<file path="src/rtl/mcbsp_dsp_tx.sv">
// rtl/mcbsp_dsp_tx.sv - McBSP transmitter draining 32-bit I/Q words from the capture buffer
module mcbsp_dsp_tx #(
  parameter int CLK_DIV       = 5,
  parameter int WORDS_PER_REQ = 6500,
  parameter int RD_WAIT       = 8
) (
  input  logic        clk_50m,
  input  logic        cfg_rst,
  input  logic        read_quest,
  input  logic [31:0] data_dsp,
  input  logic        tx_enable,
  output logic        data_updated,
  output logic        mcbsp_clkx,
  output logic        mcbsp_fsx,
  output logic        mcbsp_dx,
  output logic        busy,
  output logic [15:0] word_cnt,
  output logic        overrun
);

  localparam int              WAIT_W       = (RD_WAIT > 1) ? $clog2(RD_WAIT) : 1;
  localparam logic [WAIT_W-1:0] WAIT_LAST  = WAIT_W'(RD_WAIT - 1);
  localparam logic [7:0]      DIV_LAST     = 8'(CLK_DIV - 1);
  localparam logic [15:0]     WORDS_TARGET = 16'(WORDS_PER_REQ);
  localparam logic [5:0]      BIT_END      = 6'd32;
  localparam logic [2:0]      ADV_LAST     = 3'd7;

  typedef enum logic [1:0] {
    ST_IDLE,
    ST_FETCH,
    ST_SHIFT,
    ST_ADV
  } state_t;

  // Bit-clock divider
  logic [7:0] div_cnt_q, div_cnt_d;
  logic       clkx_q, clkx_d;
  logic       div_end;
  logic       bit_tick;

  // Transmit FSM and datapath
  state_t            state_q, state_d;
  logic [WAIT_W-1:0] wait_cnt_q, wait_cnt_d;
  logic [31:0]       shreg_q, shreg_d;
  logic [5:0]        bit_cnt_q, bit_cnt_d;
  logic [2:0]        adv_cnt_q, adv_cnt_d;
  logic [15:0]       word_cnt_q, word_cnt_d;
  logic              dx_q, dx_d;
  logic              fsx_q, fsx_d;

  // Divider next state: toggle clkx every CLK_DIV cycles, tick on the rising toggle
  always_comb begin
    div_end   = (div_cnt_q == DIV_LAST);
    div_cnt_d = div_end ? 8'd0 : (div_cnt_q + 8'd1);
    clkx_d    = div_end ? ~clkx_q : clkx_q;
    bit_tick  = div_end & ~clkx_q;
  end

  // Divider registers; clkx free-runs whenever reset is released
  always_ff @(posedge clk_50m or posedge cfg_rst) begin
    if (cfg_rst) begin
      div_cnt_q <= 8'd0;
      clkx_q    <= 1'b0;
    end else begin
      div_cnt_q <= div_cnt_d;
      clkx_q    <= clkx_d;
    end
  end

  // FSM next state plus shift/count datapath; dx and fsx only move on bit_tick
  always_comb begin
    state_d    = state_q;
    wait_cnt_d = wait_cnt_q;
    shreg_d    = shreg_q;
    bit_cnt_d  = bit_cnt_q;
    adv_cnt_d  = adv_cnt_q;
    word_cnt_d = word_cnt_q;
    dx_d       = dx_q;
    fsx_d      = fsx_q;

    case (state_q)
      ST_IDLE: begin
        if (read_quest && tx_enable) begin
          state_d    = ST_FETCH;
          word_cnt_d = 16'd0;
          wait_cnt_d = '0;
        end
      end

      ST_FETCH: begin
        // Read data is only trusted on the last wait cycle
        if (wait_cnt_q == WAIT_LAST) begin
          shreg_d   = data_dsp;
          bit_cnt_d = 6'd0;
          state_d   = ST_SHIFT;
        end else begin
          wait_cnt_d = wait_cnt_q + 1'b1;
        end
      end

      ST_SHIFT: begin
        if (bit_tick) begin
          if (bit_cnt_q == BIT_END) begin
            // Extra tick closes out the last bit period before releasing the line
            dx_d       = 1'b0;
            fsx_d      = 1'b0;
            word_cnt_d = word_cnt_q + 16'd1;
            adv_cnt_d  = 3'd0;
            state_d    = ST_ADV;
          end else begin
            dx_d      = shreg_q[31];
            shreg_d   = {shreg_q[30:0], 1'b0};
            fsx_d     = (bit_cnt_q == 6'd0);
            bit_cnt_d = bit_cnt_q + 6'd1;
          end
        end
      end

      ST_ADV: begin
        adv_cnt_d = adv_cnt_q + 3'd1;
        if (adv_cnt_q == ADV_LAST) begin
          if ((word_cnt_q == WORDS_TARGET) || !tx_enable) begin
            state_d = ST_IDLE;
          end else begin
            state_d    = ST_FETCH;
            wait_cnt_d = '0;
          end
        end
      end

      default: begin
        state_d = ST_IDLE;
      end
    endcase
  end

  // FSM and datapath registers; reset aborts any word in flight
  always_ff @(posedge clk_50m or posedge cfg_rst) begin
    if (cfg_rst) begin
      state_q    <= ST_IDLE;
      wait_cnt_q <= '0;
      shreg_q    <= 32'd0;
      bit_cnt_q  <= 6'd0;
      adv_cnt_q  <= 3'd0;
      word_cnt_q <= 16'd0;
      dx_q       <= 1'b0;
      fsx_q      <= 1'b0;
    end else begin
      state_q    <= state_d;
      wait_cnt_q <= wait_cnt_d;
      shreg_q    <= shreg_d;
      bit_cnt_q  <= bit_cnt_d;
      adv_cnt_q  <= adv_cnt_d;
      word_cnt_q <= word_cnt_d;
      dx_q       <= dx_d;
      fsx_q      <= fsx_d;
    end
  end

  // Advance strobe is high for the first half of ADV; overrun flags a dropped request
  assign data_updated = (state_q == ST_ADV) && !adv_cnt_q[2];
  assign overrun      = read_quest && !((state_q == ST_IDLE) && tx_enable) && !cfg_rst;
  assign busy         = (state_q != ST_IDLE);
  assign mcbsp_clkx   = clkx_q;
  assign mcbsp_fsx    = fsx_q;
  assign mcbsp_dx     = dx_q;
  assign word_cnt     = word_cnt_q;

endmodule
</file>
<file path="config.mk">
export PLATFORM = asap7
export DESIGN_NAME = mcbsp_dsp_tx
export DESIGN_NICKNAME = d
export VERILOG_FILES = /design/src/rtl/mcbsp_dsp_tx.sv
export SDC_FILE = /design/constraint.sdc
export NUM_CORES = 1
export LEC_CHECK = 0
export ABC_AREA = 1
export BUFFER_PORTS_ARGS = -buffer_cell BUFx2_ASAP7_75t_R
export CORE_UTILIZATION = 30
export CORNER = WC
export CTS_CLUSTER_DIAMETER = 20
export DETAILED_ROUTE_END_ITERATION = 10
export SYNTH_ARGS = -nofsm -noshare
export SYNTH_HDL_FRONTEND = slang
export SYNTH_SLANG_ARGS = --single-unit
</file>
<file path="constraint.sdc">
# times in ps, capacitances in fF
create_clock -name clk_50m -period 1319 [get_ports clk_50m]
set_clock_uncertainty 10 [all_clocks]
set_input_delay 131.9 -clock clk_50m [delete_from_list [all_inputs] [get_ports clk_50m]]
set_output_delay 131.9 -clock clk_50m [all_outputs]
set_load 0.5 [all_outputs]
</file>
==> results_dict.tcl, run 1 <==
set metrics [dict create \
    status "complete, no violations" \
    multi_input_comb_area_um2 36.4 \
    die_h_um 17.3 \
    design_area_um2 80.8 \
    grt_max_degree 47 \
    nFillCells 1173 \
    tightestPinTransition_ps 271 \
    drt-initial-drc-count 63 \
    intPower_uw 54.1 \
    switching_power_uw 26.1 \
    clk_latency_ps 94 \
    start_util_pct 30.5 \
    worstSetupPathType "reg -> reg" \
    num_antenna_cells 0 \
    yosysWarnings 1 \
    cpPeakStageDelay_ps 140 \
    dpl_cell_area_um2 78.9 \
    slew_headroom_pct 15.5 \
    clockBufferDepth 2 \
    required_ps 1370 \
    power_frac_comb_pct 10.1 \
    ctsHoldBuffers 0 \
    ioPinCount 58 \
    layout_min_cycle_time_ps 696 \
    cts_root_buf "BUFx4" \
    io_buffers 57 \
    layout.nets 678 \
    cts.clk_slew.worst_paths_ps 39 \
    synthCells 520 \
    cts_max_level 3 \
    drv_cap 0 \
    ys_seq_area_share_pct 39.4 \
    crit_arrival_ps 747 \
    die_w_um 17.3 \
    die-area_um2 299 \
    hpwl_um 906 \
    detail_route.wirelength_mm 1.27 \
    startpoint_type "flip-flop" \
    slowest_stage "BUFx2" \
    drc 0 \
    dr_wl_m3_um 584 \
    cts_setup_buffers 0 \
    hold_viol_final 0 \
    final-seq-area_um2 27.7 \
    final-setup-viol-count 0 \
    crit_path_max_fanout 46 \
    synth_area_per_cell_um2 0.135 \
    switching_share_pct 32.2 \
    cts_tree "done" \
    rsz0062_at_grt "no" \
    cts_buffers 9 \
    cts_resized 0 \
    ir_worst_vdd_mv 0.386 \
    dr_wl_m4_um 74 \
    dr.pass1.iters 3 \
    slew_viol_final 0 \
    synthesis.area_um2 70.2 \
    vias 4588 \
    fmax_mhz 1440 \
    grt-ovfl-total 0 \
    crit_chain "INVx3 -> NAND2x2 -> INVx3 -> AND2x2 -> BUFx2 -> OAI21x1 -> OAI21x1" \
    track_usage_pct 5.33 \
    min_period_over_period_pct 52.8 \
    p_seq_share_pct 46.5 \
    layout-drive-gt1-share_pct 18.1 \
    routedWlPerCell_um 1.67 \
    leakage_uw 0.844 \
    ys_seq_elements 73 \
    power_frac_clock_pct 43.5 \
    routedLengthm2_um 590 \
    cellPowerDensity_nw_per_um2 1000 \
    via_per_inst 6.04 \
    min_path_type "in -> reg" \
    tns_ps 0 \
    top_layer_used "M5" \
    rows 56 \
    numClockSinks 73 \
    ys_types 28 \
    endpoint_kind "flip-flop" \
    core-area_um2 230 \
    grt_first_pass_wirelength_mm 2.09 \
    gp_congestion 0.517 \
    grt_pass1_vias 4287 \
    syn_to_final_growth_pct 15.1 \
    ant_nets 0 \
]
## cells in the final DEF (no fill, tap or decap), types with 4 or more instances in the layout
cell type,netlist,layout
INVx3,2,5
NAND3x1,21,21
NAND2x1,43,43
AND3x1,4,4
XOR2x2,10,10
AOI21x1,11,11
BUFx2,13,61
TIEHIx1,1,73
AO21x1,43,43
INVx1,74,73
BUFx4,0,9
NOR2x1,70,70
DFFASRHQNx1,73,73
INVx2,5,4
AND2x2,12,12
OAI21x1,110,110
## worst max-delay path: cells and delay by family (launching register included)
family / cells / cell delay, ps
AO/OA/AOI/OAI: 2 / 65
buffers and inverters: 3 / 301
flip-flops: 1 / 125
AND/OR/NAND/NOR: 2 / 139
## logic make-up (layout without fill, tap and decap cells)
group	count (synthesis)	in the layout	share of synthesized area (%)
and+or+nand+nor	161	161	22.9
other	1	73	0.0623
AOI/OAI and AO/OA	169	169	26.4
DFF	73	73	39.4
xor gates and xnor gates	11	11	2.51
buffers and inverters	105	160	8.70
## synthesized netlist by cell type
cell | instances | area share (%)
XOR2x2 | 10 | 2.3
OR3x2 | 1 | 0.15
AO21x1 | 43 | 5.4
NOR2x1 | 70 | 8.7
OA21x2 | 1 | 0.15
NAND2x1 | 43 | 5.4
DFFASRHQNx1 | 73 | 39
XNOR2x2 | 1 | 0.23
BUFx2 | 13 | 1.3
NAND3x1 | 21 | 4.8
INVx4 | 1 | 0.12
NOR2x2 | 2 | 0.42
BUFx12f | 3 | 1.1
OA211x2 | 1 | 0.17
INVx3 | 2 | 0.21
AND2x2 | 12 | 1.5
INVx2 | 5 | 0.42
AOI21x1 | 11 | 1.8
OAI22x1 | 3 | 0.62
AND3x1 | 4 | 0.50
NOR3x1 | 3 | 0.69
NAND2x2 | 2 | 0.42
INVx1 | 74 | 4.6
TIEHIx1 | 1 | 0.062
BUFx3 | 7 | 0.87
OR3x1 | 2 | 0.25
AND4x1 | 1 | 0.15
OAI21x1 | 110 | 18
## path summary, 6_finish.rpt
path | from | end | slack (ps) | cells past startpoint
setup / recovery | state_q[1] | shreg_q[29] | 623 | 7
hold / removal | data_dsp[0] | shreg_q[0] | 55 | 3
hold reg to reg | adv_cnt_q[2] | adv_cnt_q[2] | 72 | 1
setup reg to reg | state_q[1] | shreg_q[29] | 623 | 7
max in group asynchronous | cfg_rst | shreg_q[19] | 1047 | 3
min in group asynchronous | cfg_rst | shreg_q[12] | 56 | 2
## stage by stage
step | util (%) | instances | setup slack [ps] | power, uW | hold WS [ps]
2_1_floorplan | - | 592 | 571 | 44.7 | 69.0
3_3_place_gp | 34.3 | 743 | 642 | 47.0 | 72.2
3_5_place_dp | 34.3 | 743 | 631 | 47.0 | 73.0
4_1_cts | 35.1 | 759 | 624 | 82.2 | 54.2
5_1_grt | 35.1 | 759 | 595 | 84.3 | 48.9
6_report | 35.1 | 759 | 623 | 81.1 | 55.1
## metal layers
metal  global-route usage (%)  up-vias
M7                          0        -
M6                          0        0
M5                       1.24        0
M4                       1.71       32
M3                       9.64      159
M2                       13.6     2563
M1                          -     1834
## registers in the layout (all words and copies together), names as in the netlist
register	cells
div_cnt_q	8
adv_cnt_q	3
wait_cnt_q	3
shreg_q	32
state_q	2
word_cnt	16
bit_cnt_q	6
mcbsp_dx	1
mcbsp_clkx	1
mcbsp_fsx	1
## power groups by stage
stage	combinational (uW)	sequential (uW)	clock (uW)
2_1_floorplan	5.88	38.8	0
3_3_place_gp	8.19	38.8	0
3_5_place_dp	8.20	38.8	0
4_1_cts	8.24	37.7	36.3
5_1_grt	8.79	37.7	37.8
6_report	8.17	37.7	35.2
## area by class of cell
class | count | area share, %
repair buffers | 62 | 5.61
multi-input cells | 341 | 45.0
well taps | 112 | 4.04
clock inverters | 6 | 0.993
clock buffers | 10 | 1.39
inverters | 82 | 4.71
tie cells | 73 | 3.95
flip-flops and latches | 73 | 34.3
(Power assumes the default switching activity.)
==> inputs of run 2 (changes only) <==
--- a/config.mk
+++ b/config.mk
@@ -5,7 +5,7 @@
 export SDC_FILE = /design/constraint.sdc
 export NUM_CORES = 1
 export LEC_CHECK = 0
-export ABC_AREA = 1
+export ABC_AREA = 0
 export BUFFER_PORTS_ARGS = -buffer_cell BUFx2_ASAP7_75t_R
 export CORE_UTILIZATION = 30
 export CORNER = WC
==> constraint.sdc (replaced) <==
# times in ps, capacitances in fF
create_clock -name clk_50m -period 573 [get_ports clk_50m]
set_clock_uncertainty 10 [all_clocks]
set_input_delay 57.3 -clock clk_50m [delete_from_list [all_inputs] [get_ports clk_50m]]
set_output_delay 57.3 -clock clk_50m [all_outputs]
set_load 0.5 [all_outputs]
==> run 2 against run 1 <==
  * Area after synthesis is 14% lower
  * Cell count decreased by 12%
  * Setup slack got worse by 580 ps
  * Synthesized cell count down 16%
  * Largest cell class unchanged
  * Largest power group is now combinational cells
==> results_dict.tcl, run 2 <==
set metrics [dict create \
    synth_area_per_cell_um2 0.138 \
    startpoint_type "flip-flop" \
    die_w_um 16.2 \
    ys_seq_elements 73 \
    synth_comb_area_leader "simple AND/OR/NAND/NOR gates" \
    synthAdderAreaFrac_pct 0 \
    drv_cap 0 \
    num_antenna_cells 0 \
    layout_min_cycle_time_ps 527 \
    endpoint_kind "flip-flop" \
    die-area_um2 262 \
    syn_to_final_growth_pct 18.1 \
    cellPowerDensity_nw_per_um2 7000 \
    synthArstFlopShare_pct 100 \
    dr.pass1.iters 4 \
    synth_compound_area_share_pct 21.9 \
    power_frac_comb_pct 46.7 \
    intPower_uw 312 \
    most-common-layout-cells "73 x DFFASRHQNx1, 73 x TIEHIx1, 63 x BUFx2" \
    drt-initial-drc-count 127 \
    synthesis.area_um2 60.5 \
    largest_reg_flops 32 \
    cts_buffers 9 \
    die_h_um 16.2 \
    cts_tree "done" \
    yosysWarnings 1 \
    slew_viol_final 0 \
    grt_max_degree 68 \
    ys_types 32 \
    nFillCells 993 \
    core-area_um2 199 \
    clockBufferDepth 2 \
    synth_top_area_share_pct 45.7 \
    synth_common_cells "73 x DFFASRHQNx1, 62 x AO21x1, 46 x OA21x2" \
    slowest_stage "DFFASRHQNx1" \
    track_usage_pct 5.55 \
    detail_route.wirelength_mm 1.17 \
    synthCells 438 \
    drc 0 \
    hpwl_um 821 \
    cts_max_level 3 \
    fmax_mhz 1900 \
    layout-drive-gt1-share_pct 28.7 \
    crit_path_max_fanout 67 \
    design_area_um2 71.5 \
    ff2ff_setup_slack_ps 46 \
    tightestPinTransition_ps 227 \
    via_per_inst 6.42 \
    timing.rr.start "div_cnt_q[0]" \
    ant_nets 0 \
    synth-simple-area-share_pct 24.4 \
    ys_seq_area_share_pct 45.7 \
    hold_viol_final 0 \
    cts_setup_buffers 0 \
    grt-ovfl-total 0 \
    leakage_uw 0.705 \
    grt_pass1_vias 4037 \
    status "complete, no violations" \
    dr_wl_m4_um 75 \
    worstSetupPathType "reg -> reg" \
    dpl_cell_area_um2 69.5 \
    final-setup-viol-count 0 \
    rows 52 \
    grt_first_pass_wirelength_mm 1.91 \
    min_period_over_period_pct 91.9 \
    cpPeakStageDelay_ps 113 \
    rsz0062_at_grt "no" \
    gp_congestion 0.546 \
    min_delay_worst_endpoint "shreg_q[0]" \
    cts.clk_slew.worst_paths_ps 35 \
    start_util_pct 30.5 \
    dr_wl_m3_um 547 \
    p_seq_share_pct 36.8 \
    crit_chain "AND4x1 -> AND5x2 -> OAI22x1 -> BUFx6f -> NAND2x1 -> OA21x2" \
    path_delay_family "simple AND/OR/NAND/NOR gates" \
    crit_arrival_ps 582 \
    r2r_cells 6 \
    ioPinCount 58 \
    routedLengthm2_um 486 \
    worst_hold_path.num_cells 3 \
    ir_worst_vdd_mv 2.15 \
    switching_share_pct 37.6 \
    synth_top_cell_by_area "DFFASRHQNx1" \
    cp.buffers_inverters 1 \
    synth_ff_type "DFFASRHQNx1" \
    io_buffers 57 \
    min_path_type "in -> reg" \
    layout.nets 598 \
    yosysMostFrequentCell "DFFASRHQNx1" \
    required_ps 628 \
    hp-start "data_dsp[0]" \
    synth_area_leaders "DFFASRHQNx1 46%, AO21x1 9.0%, OA21x2 7.8%" \
    power_frac_clock_pct 16.5 \
    slew_headroom_pct 29.0 \
    clk_latency_ps 93 \
    tns_ps 0 \
    routedWlPerCell_um 1.74 \
    vias 4307 \
    reg2reg_to "shreg_q[6]" \
    synthXorXnorAreaFrac_pct 1.86 \
    cts_root_buf "BUFx4" \
    regMostFlops "shreg_q" \
    switching_power_uw 188 \
    numClockSinks 73 \
]
run 2: cell types whose count changed in the layout (fill, tap and decap cells not counted), sizes merged, moves of 13 or more:
cell,change
INV,-44
NAND3,-21
OAI21,-101
OA21,+45
AND4,+13
AND3,+17
NOR2,-30
AO21,+19
run 2: stage by stage:
step | cells | power (uW) | hold WS [ps] | utilization (%) | setup slack [ps]
floorplan | 510 | 397 | 58.9 | - | 126
global placement | 653 | 416 | 84.0 | 35.0 | 75.6
detailed placement | 653 | 419 | 86.1 | 35.0 | 68.6
CTS | 671 | 503 | 6.96 | 36.0 | 59.8
global route | 671 | 522 | 3.34 | 36.0 | 43.9
finish | 671 | 501 | 10.6 | 36.0 | 46.2
run 2: cell type report:
class	instances	area, um^2	area share, %
Inverter	40	1.78	2.49
Clock buffer	13	1.52	2.12
Clock inverter	3	0.277	0.388
Tap cell	104	3.03	4.24
Timing Repair Buffer	65	4.87	6.81
Multi-Input combinational cell	300	29.1	40.8
Tie cell	73	3.19	4.47
Sequential cell	73	27.7	38.7
run 2: power groups by stage:
stage / clock network [uW] / registers (uW) / logic, uW
6_report: 82.5 / 184 / 234
5_1_grt: 87.9 / 187 / 248
4_1_cts: 84.2 / 184 / 234
3_5_place_dp: 0 / 187 / 233
3_3_place_gp: 0 / 186 / 230
2_1_floorplan: 0 / 184 / 213
run 2: logic make-up (layout without fill, tap and decap cells):
family / after synthesis / in the layout
flops: 73 / 73
xor+xnor: 7 / 7
buf+inv: 64 / 121
simple gates: 161 / 161
compound gates: 132 / 132
other cells: 1 / 73
run 2: repair_timing:
action	in CTS	in global routing
gates resized for setup	0	0
hold endpoints to repair	34	0
endpoints found under the setup margin	0	0
hold buffers	2	0
run 2: layer usage:
metal,track usage [%],up-vias,part of all wire (%)
M1,-,1663,-
M2,13.1,2404,42
M3,10.2,190,47
M4,1.37,50,6.4
M5,2.58,0,4.8
M6,0,0,0
M7,0,-,0
run 2: worst min-delay path: cells and delay by family:
family | cells | cell delay, ps
AOI/OAI and AO/OA | 1 | 32
buffers and inverters | 2 | 50
run 2: how the worst max path moves through the flow:
| stage | from | end | slack, ps | cells past startpoint |
|---|---|---|---|---|
| 2_1_floorplan | div_cnt_q[0] | shreg_q[3] | 126 | 6 |
| 3_3_place_gp | bit_cnt_q[0] | bit_cnt_q[2] | 76 | 6 |
| 3_5_place_dp | bit_cnt_q[0] | bit_cnt_q[2] | 69 | 6 |
| 4_1_cts | bit_cnt_q[0] | bit_cnt_q[2] | 60 | 6 |
| 5_1_grt | div_cnt_q[0] | shreg_q[5] | 44 | 6 |
| 6_report | div_cnt_q[0] | shreg_q[6] | 46 | 6 |
==> inputs of run 3 (changes only) <==
--- a/config.mk
+++ b/config.mk
@@ -11,6 +11,7 @@
 export CORNER = WC
 export CTS_CLUSTER_DIAMETER = 20
 export DETAILED_ROUTE_END_ITERATION = 10
+export RECOVER_POWER = 50
 export SYNTH_ARGS = -nofsm -noshare
 export SYNTH_HDL_FRONTEND = slang
 export SYNTH_SLANG_ARGS = --single-unit
==> run 3 against run 2 <==
  * The run now ends with slew limit unresolved
  * Wire length stayed put
  * Power about the same
  * Cell area about the same
  * Cell count did not move
==> results_dict.tcl, run 3 (same netlist as run 2, synthesis figures left out) <==
set metrics [dict create \
    die-area_um2 262 \
    status "complete, but fails checks" \
    rsz0062_at_grt "no" \
    num_antenna_cells 0 \
    violations "slew limit" \
    endpoint_kind "flip-flop" \
    track_usage_pct 5.55 \
    clk_latency_ps 93 \
    grt_max_degree 68 \
    slew_headroom_pct -54.0 \
    tns_ps 0 \
    most-common-layout-cells "73 x DFFASRHQNx1, 73 x TIEHIx1, 64 x BUFx2" \
    grt-ovfl-total 0 \
    ioPinCount 58 \
    ant_nets 0 \
    vias 4310 \
    drv_cap 0 \
    grt_pass1_vias 4037 \
    final_cells 671 \
    numClockSinks 73 \
    worstSetupPathType "reg -> reg" \
    routedWlPerCell_um 1.74 \
    syn_to_final_growth_pct 18.1 \
    cts.clk_slew.worst_paths_ps 35 \
    min_period_over_period_pct 91.9 \
    cts_tree "done" \
    hold_viol_final 0 \
    cts_resized 0 \
    layout_min_cycle_time_ps 527 \
    layout.nets 598 \
    leakage_uw 0.704 \
    required_ps 628 \
    via_per_inst 6.42 \
    cellPowerDensity_nw_per_um2 7010 \
    reg2reg_to "shreg_q[6]" \
    fmax_mhz 1900 \
    min_path_type "in -> reg" \
    startpoint_type "flip-flop" \
    crit_path_max_fanout 67 \
    crit_arrival_ps 582 \
    power_uw 501 \
    regMostFlops "shreg_q" \
    die_w_um 16.2 \
    layout-drive-gt1-share_pct 28.6 \
    start_util_pct 30.5 \
    hpwl_um 821 \
    ff2ff_setup_slack_ps 46 \
    rows 52 \
    gp_congestion 0.546 \
    tightestPinTransition_ps 493 \
    r2r_cells 6 \
    cts_root_buf "BUFx4" \
    io_buffers 57 \
    cts_buffers 9 \
    drt-initial-drc-count 127 \
    crit_path_end "shreg_q[6]" \
    final-setup-viol-count 0 \
    cts_max_level 3 \
    timing.rr.start "div_cnt_q[0]" \
    core-area_um2 199 \
    dp_cells 653 \
    die_h_um 16.2 \
    largest_reg_flops 32 \
    grt_first_pass_wirelength_mm 1.91 \
    clockBufferDepth 2 \
    startpoint "div_cnt_q[0]" \
    dr.pass1.iters 4 \
    detail_route.wirelength_mm 1.17 \
    drc 0 \
    slew_viol_final 36 \
    ir_worst_vdd_mv 2.15 \
    nFillCells 990 \
]
## run 3: cell types whose count changed in the layout (fill, tap and decap cells not counted)
cell	previous run	this run
BUFx2	63	64
INVx1	39	40
BUFx3	1	0
INVx3	2	1
## run 3: cell type report
class | count | area [um^2] | area share, %
tie | 73 | 3.19 | 4.47
clock inverter | 3 | 0.277 | 0.388
clock buffer | 13 | 1.52 | 2.12
timing repair buffer | 65 | 4.86 | 6.80
sequential | 73 | 27.7 | 38.7
inverter | 40 | 1.75 | 2.45
multi-input combinational | 300 | 29.1 | 40.8
tap | 104 | 3.03 | 4.25
## run 3: timing repair
item	in CTS	in global routing
setup buffers	0	0
hold endpoints to repair	34	0
hold buffers	2	0
## run 3: metal layers
layer	wire, um	track usage (%)
M7	0	0
M6	0	0
M5	56	2.58
M4	75	1.37
M3	547	10.2
M2	486	13.1
## run 3: worst max-delay path, stage by stage (launching register included)
cell and delay [ps]:
DFFASRHQNx1 113, AND4x1 74, AND5x2 83, OAI22x1 35
BUFx6f 57, NAND2x1 42, OA21x2 39
## run 3: report_power, final
| group | total (uW) | internal, uW | switching (uW) |
|---|---|---|---|
| clock | 82.5 | 39.5 | 43.0 |
| combinational | 234 | 119 | 115 |
| sequential | 184 | 154 | 30.4 |
## run 3: worst min path at each step
stage / startpoint / endpoint / slack [ps] / cells past startpoint
floorplan: data_dsp[0] / shreg_q[0] / 59 / 1
global placement: adv_cnt_q[2] / adv_cnt_q[2] / 84 / 1
detailed placement: adv_cnt_q[2] / adv_cnt_q[2] / 86 / 1
CTS: data_dsp[0] / shreg_q[0] / 7 / 3
global route: data_dsp[16] / shreg_q[16] / 3 / 3
finish: data_dsp[0] / shreg_q[0] / 11 / 3
## run 3: per-stage QoR
step | utilization, % | hold WS (ps) | instance area, um^2 | setup slack [ps]
floorplan | - | 58.9 | 63.7 | 126
finish | 36.0 | 10.6 | 71.4 | 46.2
global route | 36.0 | 3.34 | 71.4 | 23.4
CTS | 36.0 | 6.96 | 71.5 | 59.8
global placement | 35.0 | 84.0 | 69.5 | 75.6
detailed placement | 35.0 | 86.1 | 69.5 | 68.6
